$ cat src/rtl/dmem_ctrl.sv
// dmem_ctrl: data-memory controller between the core load/store port and a
// word-addressed synchronous RAM with a fixed read latency. It also decodes one
// memory-mapped output register and flags illegal accesses.
//
// Ports
//   clk_i              clock, all state on the rising edge
//   rst_i              synchronous reset, active high
//   read_i / write_i   core load / store request (level, held while stall_o high)
//   dir_dmem_i         word address from the core
//   data_write_dmem_i  store data from the core
//   data_read_dmem_o   load data to the core
//   stall_o            core holds PC and request while high
//   err_o              sticky illegal-access flag (cleared by reset only)
//   mem_addr_o         RAM word address
//   mem_wdata_o        RAM write data
//   mem_we_o           RAM write strobe, one-cycle pulse
//   mem_re_o           RAM read strobe, one-cycle pulse
//   mem_rdata_i        RAM read data, valid WAIT_STATES cycles after mem_re_o
//   io_out_o           memory-mapped output register
module dmem_ctrl #(
    parameter int          ADDR_W      = 8,
    parameter int          WAIT_STATES = 1,
    parameter logic [31:0] IO_ADDR     = 32'h0000_0400
) (
    input  logic              clk_i,
    input  logic              rst_i,
    input  logic              read_i,
    input  logic              write_i,
    input  logic [31:0]       dir_dmem_i,
    input  logic [31:0]       data_write_dmem_i,
    output logic [31:0]       data_read_dmem_o,
    output logic              stall_o,
    output logic              err_o,
    output logic [ADDR_W-1:0] mem_addr_o,
    output logic [31:0]       mem_wdata_o,
    output logic              mem_we_o,
    output logic              mem_re_o,
    input  logic [31:0]       mem_rdata_i,
    output logic [31:0]       io_out_o
);

    localparam logic [1:0] S_IDLE   = 2'd0;
    localparam logic [1:0] S_ACCESS = 2'd1;
    localparam logic [1:0] S_DONE   = 2'd2;

    // Counter load value; it also marks the first ACCESS cycle, where the
    // strobe is issued.
    localparam logic [3:0] WS_INIT = 4'(WAIT_STATES);

    logic [1:0]        state_q, state_d;
    logic [3:0]        cnt_q, cnt_d;
    logic [ADDR_W-1:0] addr_q, addr_d;
    logic [31:0]       wdata_q, wdata_d;
    logic              load_q, load_d;
    logic [31:0]       rdata_q, rdata_d;
    logic [31:0]       io_q, io_d;
    logic              err_q, err_d;

    // Address decode; only acted on in IDLE.
    logic req, both, hit_io, hit_ram;
    logic acc_bad, acc_io, acc_ram;

    assign req     = read_i | write_i;
    assign both    = read_i & write_i;
    assign hit_io  = (dir_dmem_i == IO_ADDR);
    assign hit_ram = ((dir_dmem_i >> ADDR_W) == 32'd0);
    assign acc_bad = req & (both | (~hit_io & ~hit_ram));
    assign acc_io  = req & ~both & hit_io;
    // IO decode wins should IO_ADDR ever be placed inside the RAM range.
    assign acc_ram = req & ~both & hit_ram & ~hit_io;

    logic        stall_c, we_c, re_c;
    logic [31:0] drd_c;

    always_comb begin
        state_d = state_q;
        cnt_d   = cnt_q;
        addr_d  = addr_q;
        wdata_d = wdata_q;
        load_d  = load_q;
        rdata_d = rdata_q;
        io_d    = io_q;
        err_d   = err_q;
        stall_c = 1'b0;
        we_c    = 1'b0;
        re_c    = 1'b0;
        drd_c   = rdata_q;

        case (state_q)
            S_IDLE: begin
                if (acc_bad) begin
                    err_d = 1'b1;
                    drd_c = 32'd0;
                end else if (acc_io) begin
                    if (write_i) io_d = data_write_dmem_i;
                    if (read_i)  drd_c = io_q;
                end else if (acc_ram) begin
                    stall_c = 1'b1;
                    addr_d  = dir_dmem_i[ADDR_W-1:0];
                    wdata_d = data_write_dmem_i;
                    load_d  = read_i;
                    cnt_d   = WS_INIT;
                    state_d = S_ACCESS;
                end
            end
            S_ACCESS: begin
                stall_c = 1'b1;
                if (cnt_q == WS_INIT) begin
                    re_c = load_q;
                    we_c = ~load_q;
                end
                if (cnt_q == 4'd0) begin
                    // Stores take the same path but have nothing to capture.
                    if (load_q) rdata_d = mem_rdata_i;
                    state_d = S_DONE;
                end else begin
                    cnt_d = cnt_q - 4'd1;
                end
            end
            S_DONE: begin
                // The core still presents the finished request here; drop it.
                state_d = S_IDLE;
            end
            default: state_d = S_IDLE;
        endcase
    end

    always_ff @(posedge clk_i) begin
        if (rst_i) begin
            state_q <= S_IDLE;
            cnt_q   <= 4'd0;
            addr_q  <= '0;
            wdata_q <= 32'd0;
            load_q  <= 1'b0;
            rdata_q <= 32'd0;
            io_q    <= 32'd0;
            err_q   <= 1'b0;
        end else begin
            state_q <= state_d;
            cnt_q   <= cnt_d;
            addr_q  <= addr_d;
            wdata_q <= wdata_d;
            load_q  <= load_d;
            rdata_q <= rdata_d;
            io_q    <= io_d;
            err_q   <= err_d;
        end
    end

    assign stall_o          = stall_c & ~rst_i;
    assign mem_we_o         = we_c & ~rst_i;
    assign mem_re_o         = re_c & ~rst_i;
    assign data_read_dmem_o = drd_c;
    assign err_o            = err_q;
    assign io_out_o         = io_q;
    assign mem_addr_o       = addr_q;
    assign mem_wdata_o      = wdata_q;

endmodule
$ cat config.mk
export PLATFORM = asap7
export DESIGN_NAME = dmem_ctrl
export DESIGN_NICKNAME = d
export VERILOG_FILES = /design/src/rtl/dmem_ctrl.sv
export SDC_FILE = /design/constraint.sdc
export NUM_CORES = 1
export LEC_CHECK = 0
export BUFFER_PORTS_ARGS = -buffer_cell BUFx3_ASAP7_75t_R
export CAP_MARGIN = 30
export CORE_UTILIZATION = 56
export CORNER = WC
export DETAILED_ROUTE_END_ITERATION = 16
export PLACE_DENSITY = 0.87
export RECOVER_POWER = 25
export SYNTH_ARGS = -nofsm -noshare
export SYNTH_HDL_FRONTEND = slang
export SYNTH_SLANG_ARGS = --single-unit
$ cat constraint.sdc
# times in ps, capacitances in fF
create_clock -name clk_i -period 1380 [get_ports clk_i]
set_input_delay 69 -clock clk_i [delete_from_list [all_inputs] [get_ports clk_i]]
set_output_delay 69 -clock clk_i [all_outputs]
set_load 1 [all_outputs]
==> flow_summary_export.csv, run 1 <==
group,metric,value,unit
flow_run,drv_cap,0,
worst_setup_path,start_kind,"input pin",
synth,ys.flop_type,"DFFHQNx1",
route,vias,5856,
route,drt_iter0_drc,228,
worst_setup_path,cp_cell_sequence,"BUFx3 -> OR4x1 -> OR5x1 -> NOR3x1 -> BUFx2 -> AOI221x1 -> BUFx3 -> OAI22x1 -> BUFx3",
synth,ys_ff_latch,112,
layout,final_nets,822,
clocking,cts.path.max_buffers,2,
sta,hold_viol,0,
clocking,htreeDepth,3,
worst_setup_path,slowest_stage,"BUFx3",
synth,synth_cell_type_count,29,
sta,period_minus_slack,709,ps
worst_setup_path,cpPeakStageDelay,107,ps
power,powerDensity,1410,mW/mm2
placement,hpwl,1.41,mm
floorplanning,die_h,14.1,um
synth,syn_inst,645,
layout,final_core_util,0.639,
power,p_total,0.128,mW
clocking,clkTransAtPathRegs,47,ps
worst_setup_path,worstRegToRegCells,7,
sta,slew_headroom,0.147,
grt,grt_pass1_wl,2.84,mm
synth,syn_area,81.5,um2
layout,syn_to_final_growth,11.7,%
power,max-vdd-ir-drop,0.503,mV
synth,syn_area_per_cell,0.126,um2
grt,grt_util_all_layers,0.113,
sta,worst_slack,671,ps
worst_setup_path,critPathBufInv,4,
clocking,clock-root-buffer,"BUFx4",
worst_setup_path,rr_endpoint,"io_out_o[3]",
worst_setup_path,worst_path_most_repeated_cell,"BUFx3",
sta,fmax,1410,MHz
synth,synth_top_area_frac,0.401,
synth,syn_nets,745,
power,p_leak,1400,nW
floorplanning,rows,44,
worst_setup_path,crit_required,1311,ps
route,drc,0,
synth,ys_top_cells_by_count,"DFFHQNx1 (112), OA211x2 (105), BUFx2 (92)",
floorplanning,start_util,0.573,
clocking,post_cts_resized,0,
route,postRouteAntennaNets,0,
layout,stdcell_count,815,
route,wl_per_cell,2.26,um
synth,synth.most_common_cell,"DFFHQNx1",
floorplanning,ios,208,
placement,place_inst,798,
worst_setup_path,cp_max_fo,35,
route,finalWirelength,1.84,mm
clocking,clock_sinks,112,
worst_setup_path,crit_family,"buffers and inverters",
worst_setup_path,reg2reg_from,"state_q[1]",
worst_setup_path,arrival,640,ps
synth,yosysTopAreaCell,"DFFHQNx1",
clocking,cts_tree,"built",
min_path,hold_depth,2,
status,status,"finished, final reports clean",
route,viasPerCell,7.19,
sta,fin_crit_sh,0.514,
clocking,clock_latency,98,ps
sta,rsz0062_at_grt,"false",
clocking,cts_setup_buffers,0,
sta,drv_slew,0,
worst_setup_path,cp-end-kind,"output pin",
floorplanning,die_w,14.1,um
min_path,hold_path_class,"in -> reg",
min_path,min_to,"rdata_q[29]",
synth,yosysSeqAreaShare,0.401,
worst_setup_path,crit_type,"in -> out",
placement,dp_worst_setup_slack,676,ps
grt,gr-total-overflow,0,
floorplanning,core-area,142,um2
clocking,hold_buffers,1,
layout,stdcell_area,91.1,um2
route,first_pass_iters,4,
synth,synth.area.top_cells,"DFFHQNx1 (40%), OA211x2 (15%), NAND2x1 (8.6%), BUFx2 (8.2%), OAI22x1 (5.9%)",
floorplanning,dieArea,198,um2
sta,hold_slack,11.7,ps
layout,drive_gt1_frac,0.477,
clocking,numCtsBuffers,9,
grt,grt_pass1_vias,5683,
worst_setup_path,rrSetupSlack,761,ps
synth,async_flop_share,0,
sta,setup_viol,0,
layout,diodes,0,
sta,worst_slew_pin_slew,273,ps
grt,grt_max_degree,59,
synth,synth-warning-count,1,
placement,post_dp_cell_area,89.8,um2
placement,finalWeightedCongestion,0.610,
sta,skew,8.16,ps
sta,tns,0,ps
placement,portBuffers,207,
min_path,hp-start,"mem_rdata_i[29]",
==> layout by cell type (no fill, tap or decap), types with 2 or more instances in the layout <==
cell type / n
INVx3: 3
AOI21x1: 3
BUFx4: 9
AND4x1: 5
NOR2x1: 4
AO221x1: 2
OR5x1: 4
OA211x2: 105
AND3x1: 3
OAI22x1: 33
INVx1: 84
AND2x2: 2
OR4x1: 8
BUFx2: 64
DFFHQNx1: 112
AO21x1: 32
BUFx3: 155
OA21x2: 2
OR3x1: 6
NAND2x1: 80
==> flip-flops by register name, indices dropped and copies added, names as in the netlist <==
register     cells
mem_wdata_o     32
err_o            1
cnt_q            4
state_q          2
mem_addr_o       8
io_out_o        32
load_q           1
rdata_q         32
==> final cells by class <==
class                   instances  area (um2)
clock buffers                  13        1.71
fillers                       767        51.4
repair buffers                217        18.1
well taps                      88        2.57
inverters                      85        3.75
multi-input cells             297        32.0
flip-flops and latches        112        32.7
clock inverters                 3       0.248
==> kinds of logic (layout without fill, tap and decap cells) <==
| group | count (synthesis) | count (layout) | share of synthesized area |
|---|---|---|---|
| buffers and inverters | 236 | 318 | 0.207 |
| AO/OA/AOI/OAI | 181 | 181 | 0.263 |
| AND/OR/NAND/NOR | 115 | 115 | 0.128 |
| flip-flops | 112 | 112 | 0.401 |
| XOR/XNOR | 1 | 1 | 0.00197 |
==> worst max path at each step <==
stage | endpoint | slack [ps] | depth (start not counted) | start
floorplan | data_read_dmem_o[0] | 881 | 7 | dir_dmem_i[25]
global placement | data_read_dmem_o[25] | 688 | 9 | dir_dmem_i[17]
detailed placement | data_read_dmem_o[25] | 676 | 9 | dir_dmem_i[17]
CTS | data_read_dmem_o[25] | 675 | 9 | dir_dmem_i[17]
global route | data_read_dmem_o[8] | 655 | 9 | dir_dmem_i[17]
finish | data_read_dmem_o[7] | 671 | 9 | dir_dmem_i[17]
==> power breakdown <==
group          leakage [nW]  internal (mW)  switching, mW  total, mW
Sequential              281         0.0750      0.0000135     0.0753
Clock                  34.8         0.0193         0.0240     0.0433
Combinational          1080        0.00480        0.00360    0.00948
==> routing by layer <==
layer  track usage  routed length (um)  vias to the layer above
M6               0                   0                        0
M7               0                   0                        -
M3           0.211                 832                      433
M1               -                   -                     2235
M5          0.0646                 160                        0
M4          0.0427                 196                      151
M2           0.239                 653                     3037
Power figures use the tool's default switching activity.
==> run 2: changes to the inputs <==
Settings changed: CORE_UTILIZATION 56 to 47, PLACE_DENSITY 0.87 to 0.78.
Clock period 1380 ps to 605 ps, I/O delays scaled along.
==> flow_summary_export.csv, run 2 (synthesized netlist as in run 1, its figures left out) <==
group,metric,value,unit
status,status,"finished, final reports clean",
worst_setup_path,crit_required,575,ps
sta,hold_viol,0,
route,wl_m4,209,um
clocking,hold_buffers,126,
grt,grt_util_all_layers,0.104,
clocking,cts_setup_buffers,0,
clocking,htreeDepth,3,
floorplanning,ios,208,
clocking,clock-root-buffer,"BUFx4",
route,drt_iter0_drc,114,
clocking,clock_latency,97,ps
clocking,cts_tree,"built",
route,finalWirelength,2.02,mm
floorplanning,rows,48,
sta,setup_viol,0,
flow_run,drv_cap,0,
sta,period_minus_slack,527,ps
worst_setup_path,slowest_stage,"BUFx3",
placement,hpwl,1.36,mm
worst_setup_path,worst_path_most_repeated_cell,"BUFx3",
sta,hold_slack,12.5,ps
route,first_pass_iters,4,
route,postRouteAntennaNets,0,
route,vias,6601,
worst_setup_path,crit_type,"reg -> out",
layout,drive_gt1_frac,0.567,
route,wl_m3,1.00,mm
worst_setup_path,start_kind,"flop",
layout,diodes,0,
sta,drv_slew,0,
clocking,numCtsBuffers,9,
sta,slew_headroom,0.156,
placement,portBuffers,207,
sta,worst_slew_pin_slew,270,ps
sta,rsz0062_at_grt,"false",
route,wl_m2,688,um
worst_setup_path,cp-end-kind,"output pin",
clocking,cts.path.max_buffers,2,
layout,nFillCells,773,
sta,fmax,1900,MHz
layout,final_common_cell,"BUFx2",
layout,stdcell_area,103,um2
floorplanning,start_util,0.480,
min_path,hold_path_class,"in -> reg",
sta,fin_crit_sh,0.871,
route,wl_per_cell,2.08,um
worst_setup_path,arrival,497,ps
clocking,clock_sinks,112,
placement,finalWeightedCongestion,0.593,
power,max-vdd-ir-drop,1.09,mV
sta,worst_slack,78.0,ps
floorplanning,dieArea,230,um2
power,powerDensity,3020,mW/mm2
power,p_leak,1550,nW
route,drc,0,
grt,grt_pass1_vias,6462,
clocking,post_cts_resized,0,
placement,post_dp_cell_area,90.2,um2
grt,grt_max_degree,83,
floorplanning,die_h,15.2,um
layout,final_nets,973,
worst_setup_path,cp_cell_sequence,"NAND2x1 -> AOI221x1 -> BUFx3 -> OAI22x1 -> BUFx3",
clocking,clkTransAtPathRegs,44,ps
layout,final_cell_mix,"BUFx2 (211), BUFx3 (155), DFFHQNx1 (112)",
placement,dp_worst_setup_slack,91.9,ps
worst_setup_path,cp_max_fo,32,
route,viasPerCell,6.78,
grt,grt_pass1_wl,3.09,mm
layout,syn_to_final_growth,25.7,%
sta,skew,6.05,ps
worst_setup_path,cpPeakStageDelay,118,ps
sta,tns,0,ps
grt,gr-total-overflow,0,
floorplanning,die_w,15.2,um
floorplanning,core-area,170,um2
==> run 2: changes by cell type in the layout (fill, tap and decap cells not counted), sizes merged <==
| cell | delta |
|---|---|
| INV | -3 |
| BUF | +153 |
==> run 2: metal layers <==
layer / vias up / share of wire / GRT usage
M1: 2536 / - / -
M2: 3441 / 0.34 / 0.212
M3: 484 / 0.50 / 0.218
M4: 140 / 0.10 / 0.0333
M5: 0 / 0.060 / 0.0443
M6: 0 / 0 / 0
M7: - / 0 / 0
==> run 2: final timing paths <==
path | to | slack (ps) | depth (start not counted) | startpoint
worst min-delay path | load_q | 12 | 3 | read_i
worst min register to register | cnt_q[0] | 111 | 1 | cnt_q[0]
worst max register to register | rdata_q[10] | 100 | 6 | cnt_q[0]
worst max-delay path | data_read_dmem_o[19] | 78 | 5 | state_q[1]
==> run 2: final cells by class <==
type	instances	area, um2	area share
clock buffer	15	2.07	0.0202
tap	96	2.80	0.0273
inverter	85	3.75	0.0365
multi-input combinational	297	32.0	0.313
timing repair buffer	368	29.2	0.285
sequential	112	32.7	0.318
==> run 2: power by group <==
part / internal [mW] / switching [mW] / total, mW
clock: 0.0508 / 0.0535 / 0.104
sequential: 0.171 / 0.0000295 / 0.171
combinational: 0.0205 / 0.0119 / 0.0337
==> run 2: worst max-delay path: cells and delay by family, from the launching register on <==
family,cells,cell delay [ps]
AND/OR/NAND/NOR,1,42
buffers and inverters,2,159
AO/OA/AOI/OAI,2,75
flip-flops,1,109
==> run 2: stage by stage <==
step           std cells  utilization  power, mW
4_1_cts              947        0.596      0.308
5_1_grt              973        0.603      0.316
6_report             973        0.603      0.309
3_3_place_gp         806        0.530      0.199
3_5_place_dp         806        0.530      0.199
2_1_floorplan        645            -      0.186
==> run 3: changes to the inputs <==
--- a/config.mk
+++ b/config.mk
@@ -6,10 +6,11 @@
 export NUM_CORES = 1
 export LEC_CHECK = 0
+export ABC_AREA = 1
 export BUFFER_PORTS_ARGS = -buffer_cell BUFx3_ASAP7_75t_R
 export CAP_MARGIN = 30
-export CORE_UTILIZATION = 47
+export CORE_UTILIZATION = 49
 export CORNER = WC
 export DETAILED_ROUTE_END_ITERATION = 16
-export PLACE_DENSITY = 0.78
+export PLACE_DENSITY = 0.79
 export RECOVER_POWER = 25
 export SYNTH_ARGS = -nofsm -noshare
==> constraint.sdc (replaced) <==
# times in ps, capacitances in fF
create_clock -name clk_i -period 605 [get_ports clk_i]
set_input_delay 60.5 -clock clk_i [delete_from_list [all_inputs] [get_ports clk_i]]
set_output_delay 60.5 -clock clk_i [all_outputs]
set_load 1 [all_outputs]
==> flow_summary_export.csv, run 3 <==
group,metric,value,unit
placement,hpwl,1.52,mm
sta,worst_slew_pin_slew,240,ps
floorplanning,start_util,0.500,
min_path,min_to,"mem_addr_o[4]",
floorplanning,die_w,16.0,um
grt,grt_pass1_vias,6276,
synth,synth_cell_type_count,23,
synth,syn_inst,830,
min_path,hold_path_class,"in -> reg",
grt,gr-total-overflow,0,
worst_setup_path,start_kind,"input pin",
sta,setup_viol,0,
power,p_comb_frac,0.111,
power,p_seq_frac,0.559,
route,finalWirelength,1.95,mm
synth,ys.flop_type,"DFFHQNx1",
synth,ys_ff_latch,112,
worst_setup_path,cp-end-kind,"output pin",
layout,drive_gt1_frac,0.417,
power,clockPowerShare,0.330,
sta,slew_headroom,0.250,
floorplanning,core-area,192,um2
route,vias,6832,
synth,ys_top_cells_by_count,"INVx1 (156), DFFHQNx1 (112), NOR2x1 (93)",
power,p_leak,1640,nW
floorplanning,rows,51,
power,p_int,0.232,mW
worst_setup_path,rrSetupSlack,144,ps
synth,syn_nets,930,
sta,rsz0062_at_grt,"false",
clocking,clkTransAtPathRegs,49,ps
power,switching_share,0.236,
clocking,cts_tree,"built",
synth,yosysSeqAreaShare,0.341,
placement,finalWeightedCongestion,0.577,
route,postRouteAntennaNets,0,
sta,period_minus_slack,571,ps
layout,syn_to_final_growth,19.9,%
min_path,hp-start,"dir_dmem_i[4]",
sta,fmax,1750,MHz
placement,portBuffers,207,
synth,syn_area,95.8,um2
worst_setup_path,crit_type,"in -> out",
route,highest_layer,"M5",
grt,grt_util_all_layers,0.0931,
min_path,hold_depth,4,
route,wl_m4,177,um
clocking,cts.path.max_buffers,2,
worst_setup_path,worstRegToRegCells,7,
sta,skew,8.54,ps
sta,tns,0,ps
status,status,"finished, final reports clean",
sta,fin_crit_sh,0.943,
layout,final_nets,1110,
sta,drv_slew,0,
grt,grt_max_degree,65,
sta,hold_viol,0,
synth,synth.most_common_cell,"INVx1",
layout,diodes,0,
flow_run,drv_cap,0,
layout,final_cell_mix,"BUFx3 (157), INVx1 (155), DFFHQNx1 (112)",
worst_setup_path,arrival,510,ps
route,drc,0,
worst_setup_path,crit_required,545,ps
synth,synth.area.top_cells,"DFFHQNx1 (34%), AOI21x1 (9.1%), NOR2x1 (8.5%), NAND2x1 (7.2%), INVx1 (7.1%)",
floorplanning,dieArea,256,um2
route,wl_m3,858,um
route,drt_iter0_drc,149,
synth,synth_top_area_frac,0.341,
floorplanning,ios,208,
worst_setup_path,reg2reg_from,"cnt_q[0]",
clocking,htreeDepth,3,
clocking,post_cts_resized,0,
clocking,numCtsBuffers,9,
synth,synth-warning-count,1,
synth,async_flop_share,0,
worst_setup_path,rr_endpoint,"rdata_q[17]",
route,first_pass_iters,4,
clocking,clock_sinks,112,
route,viasPerCell,6.12,
floorplanning,die_h,16.0,um
clocking,clock_latency,98,ps
power,max-vdd-ir-drop,1.47,mV
grt,grt_pass1_wl,3.12,mm
power,powerDensity,2670,mW/mm2
layout,final_core_util,0.599,
worst_setup_path,cp_max_fo,32,
route,wl_m2,803,um
layout,final_common_cell,"BUFx3",
synth,syn_area_per_cell,0.115,um2
power,p_switching,0.0724,mW
synth,yosysTopAreaCell,"DFFHQNx1",
clocking,clock-root-buffer,"BUFx4",
route,wl_per_cell,1.75,um
[run 3: cell types whose count changed in the layout (fill, tap and decap cells not counted), sizes merged, moves of 37 or more]
| cell | before | now |
|---|---|---|
| OA21 | 2 | 46 |
| AND2 | 2 | 69 |
| AOI21 | 3 | 75 |
| NOR2 | 4 | 94 |
| INV | 85 | 160 |
| BUF | 383 | 265 |
| OA211 | 105 | 32 |
| OAI21 | 0 | 37 |
[run 3: through the flow]
step | hold WS [ps] | std cells | cell area, um2 | setup WS (ps) | power [mW]
floorplan | 90.7 | 830 | 95.8 | 193 | 0.196
global placement | 101 | 1068 | 111 | 59.0 | 0.210
detailed placement | 101 | 1068 | 111 | 54.3 | 0.210
CTS | 0.0825 | 1093 | 114 | 53.2 | 0.306
global route | 0.140 | 1116 | 115 | 9.25 | 0.316
finish | 6.49 | 1116 | 115 | 34.3 | 0.306
[run 3: per-layer routing]
metal / GRT usage / vias up
M1: - / 2876
M2: 0.217 / 3450
M3: 0.165 / 377
M4: 0.0389 / 129
M5: 0.0377 / 0
M6: 0 / 0
M7: 0 / -
[run 3: final cells by class]
cell class	count	area, um2
fill	1049	77.0
multi-input combinational	477	49.4
sequential	112	32.7
timing repair buffer	252	20.9
inverter	158	6.97
tap	102	2.97
clock buffer	13	1.75
clock inverter	2	0.219
[run 3: logic make-up (layout without fill, tap and decap cells)]
group | after synthesis | count (layout) | share of synthesized area
compound gates | 191 | 191 | 0.225
buf+inv | 241 | 425 | 0.144
flops | 112 | 112 | 0.341
simple gates | 286 | 286 | 0.290
[run 3: critical path, cell delays in order]
cell	delay (ps)
BUFx2	20
BUFx3	25
NOR2x1	15
NAND2x1	24
NOR2x1	22
NAND2x1	46
NOR3x2	70
NAND2x2	108
AND2x2	62
AOI21x1	15
BUFx3	30
[run 3: power by group through the flow]
stage,logic (mW),registers (mW),clock network (mW)
after floorplan,0.0169,0.179,0
after global placement,0.0312,0.179,0
after detailed placement,0.0312,0.179,0
after CTS,0.0321,0.171,0.103
after global routing,0.0357,0.171,0.109
final,0.0340,0.171,0.101
[run 3: worst max path at each step]
stage,end,slack [ps],start
2_1_floorplan,rdata_q[10],193,cnt_q[0]
3_3_place_gp,data_read_dmem_o[1],59,dir_dmem_i[10]
3_5_place_dp,data_read_dmem_o[13],54,read_i
4_1_cts,data_read_dmem_o[6],53,read_i
5_1_grt,data_read_dmem_o[13],9,dir_dmem_i[2]
6_report,data_read_dmem_o[13],34,dir_dmem_i[2]
[run 3: what timing repair did]
item	4_1_cts	5_1_grt
hold buffers	10	23
setup buffers	0	0
endpoints found under the hold margin	10	23
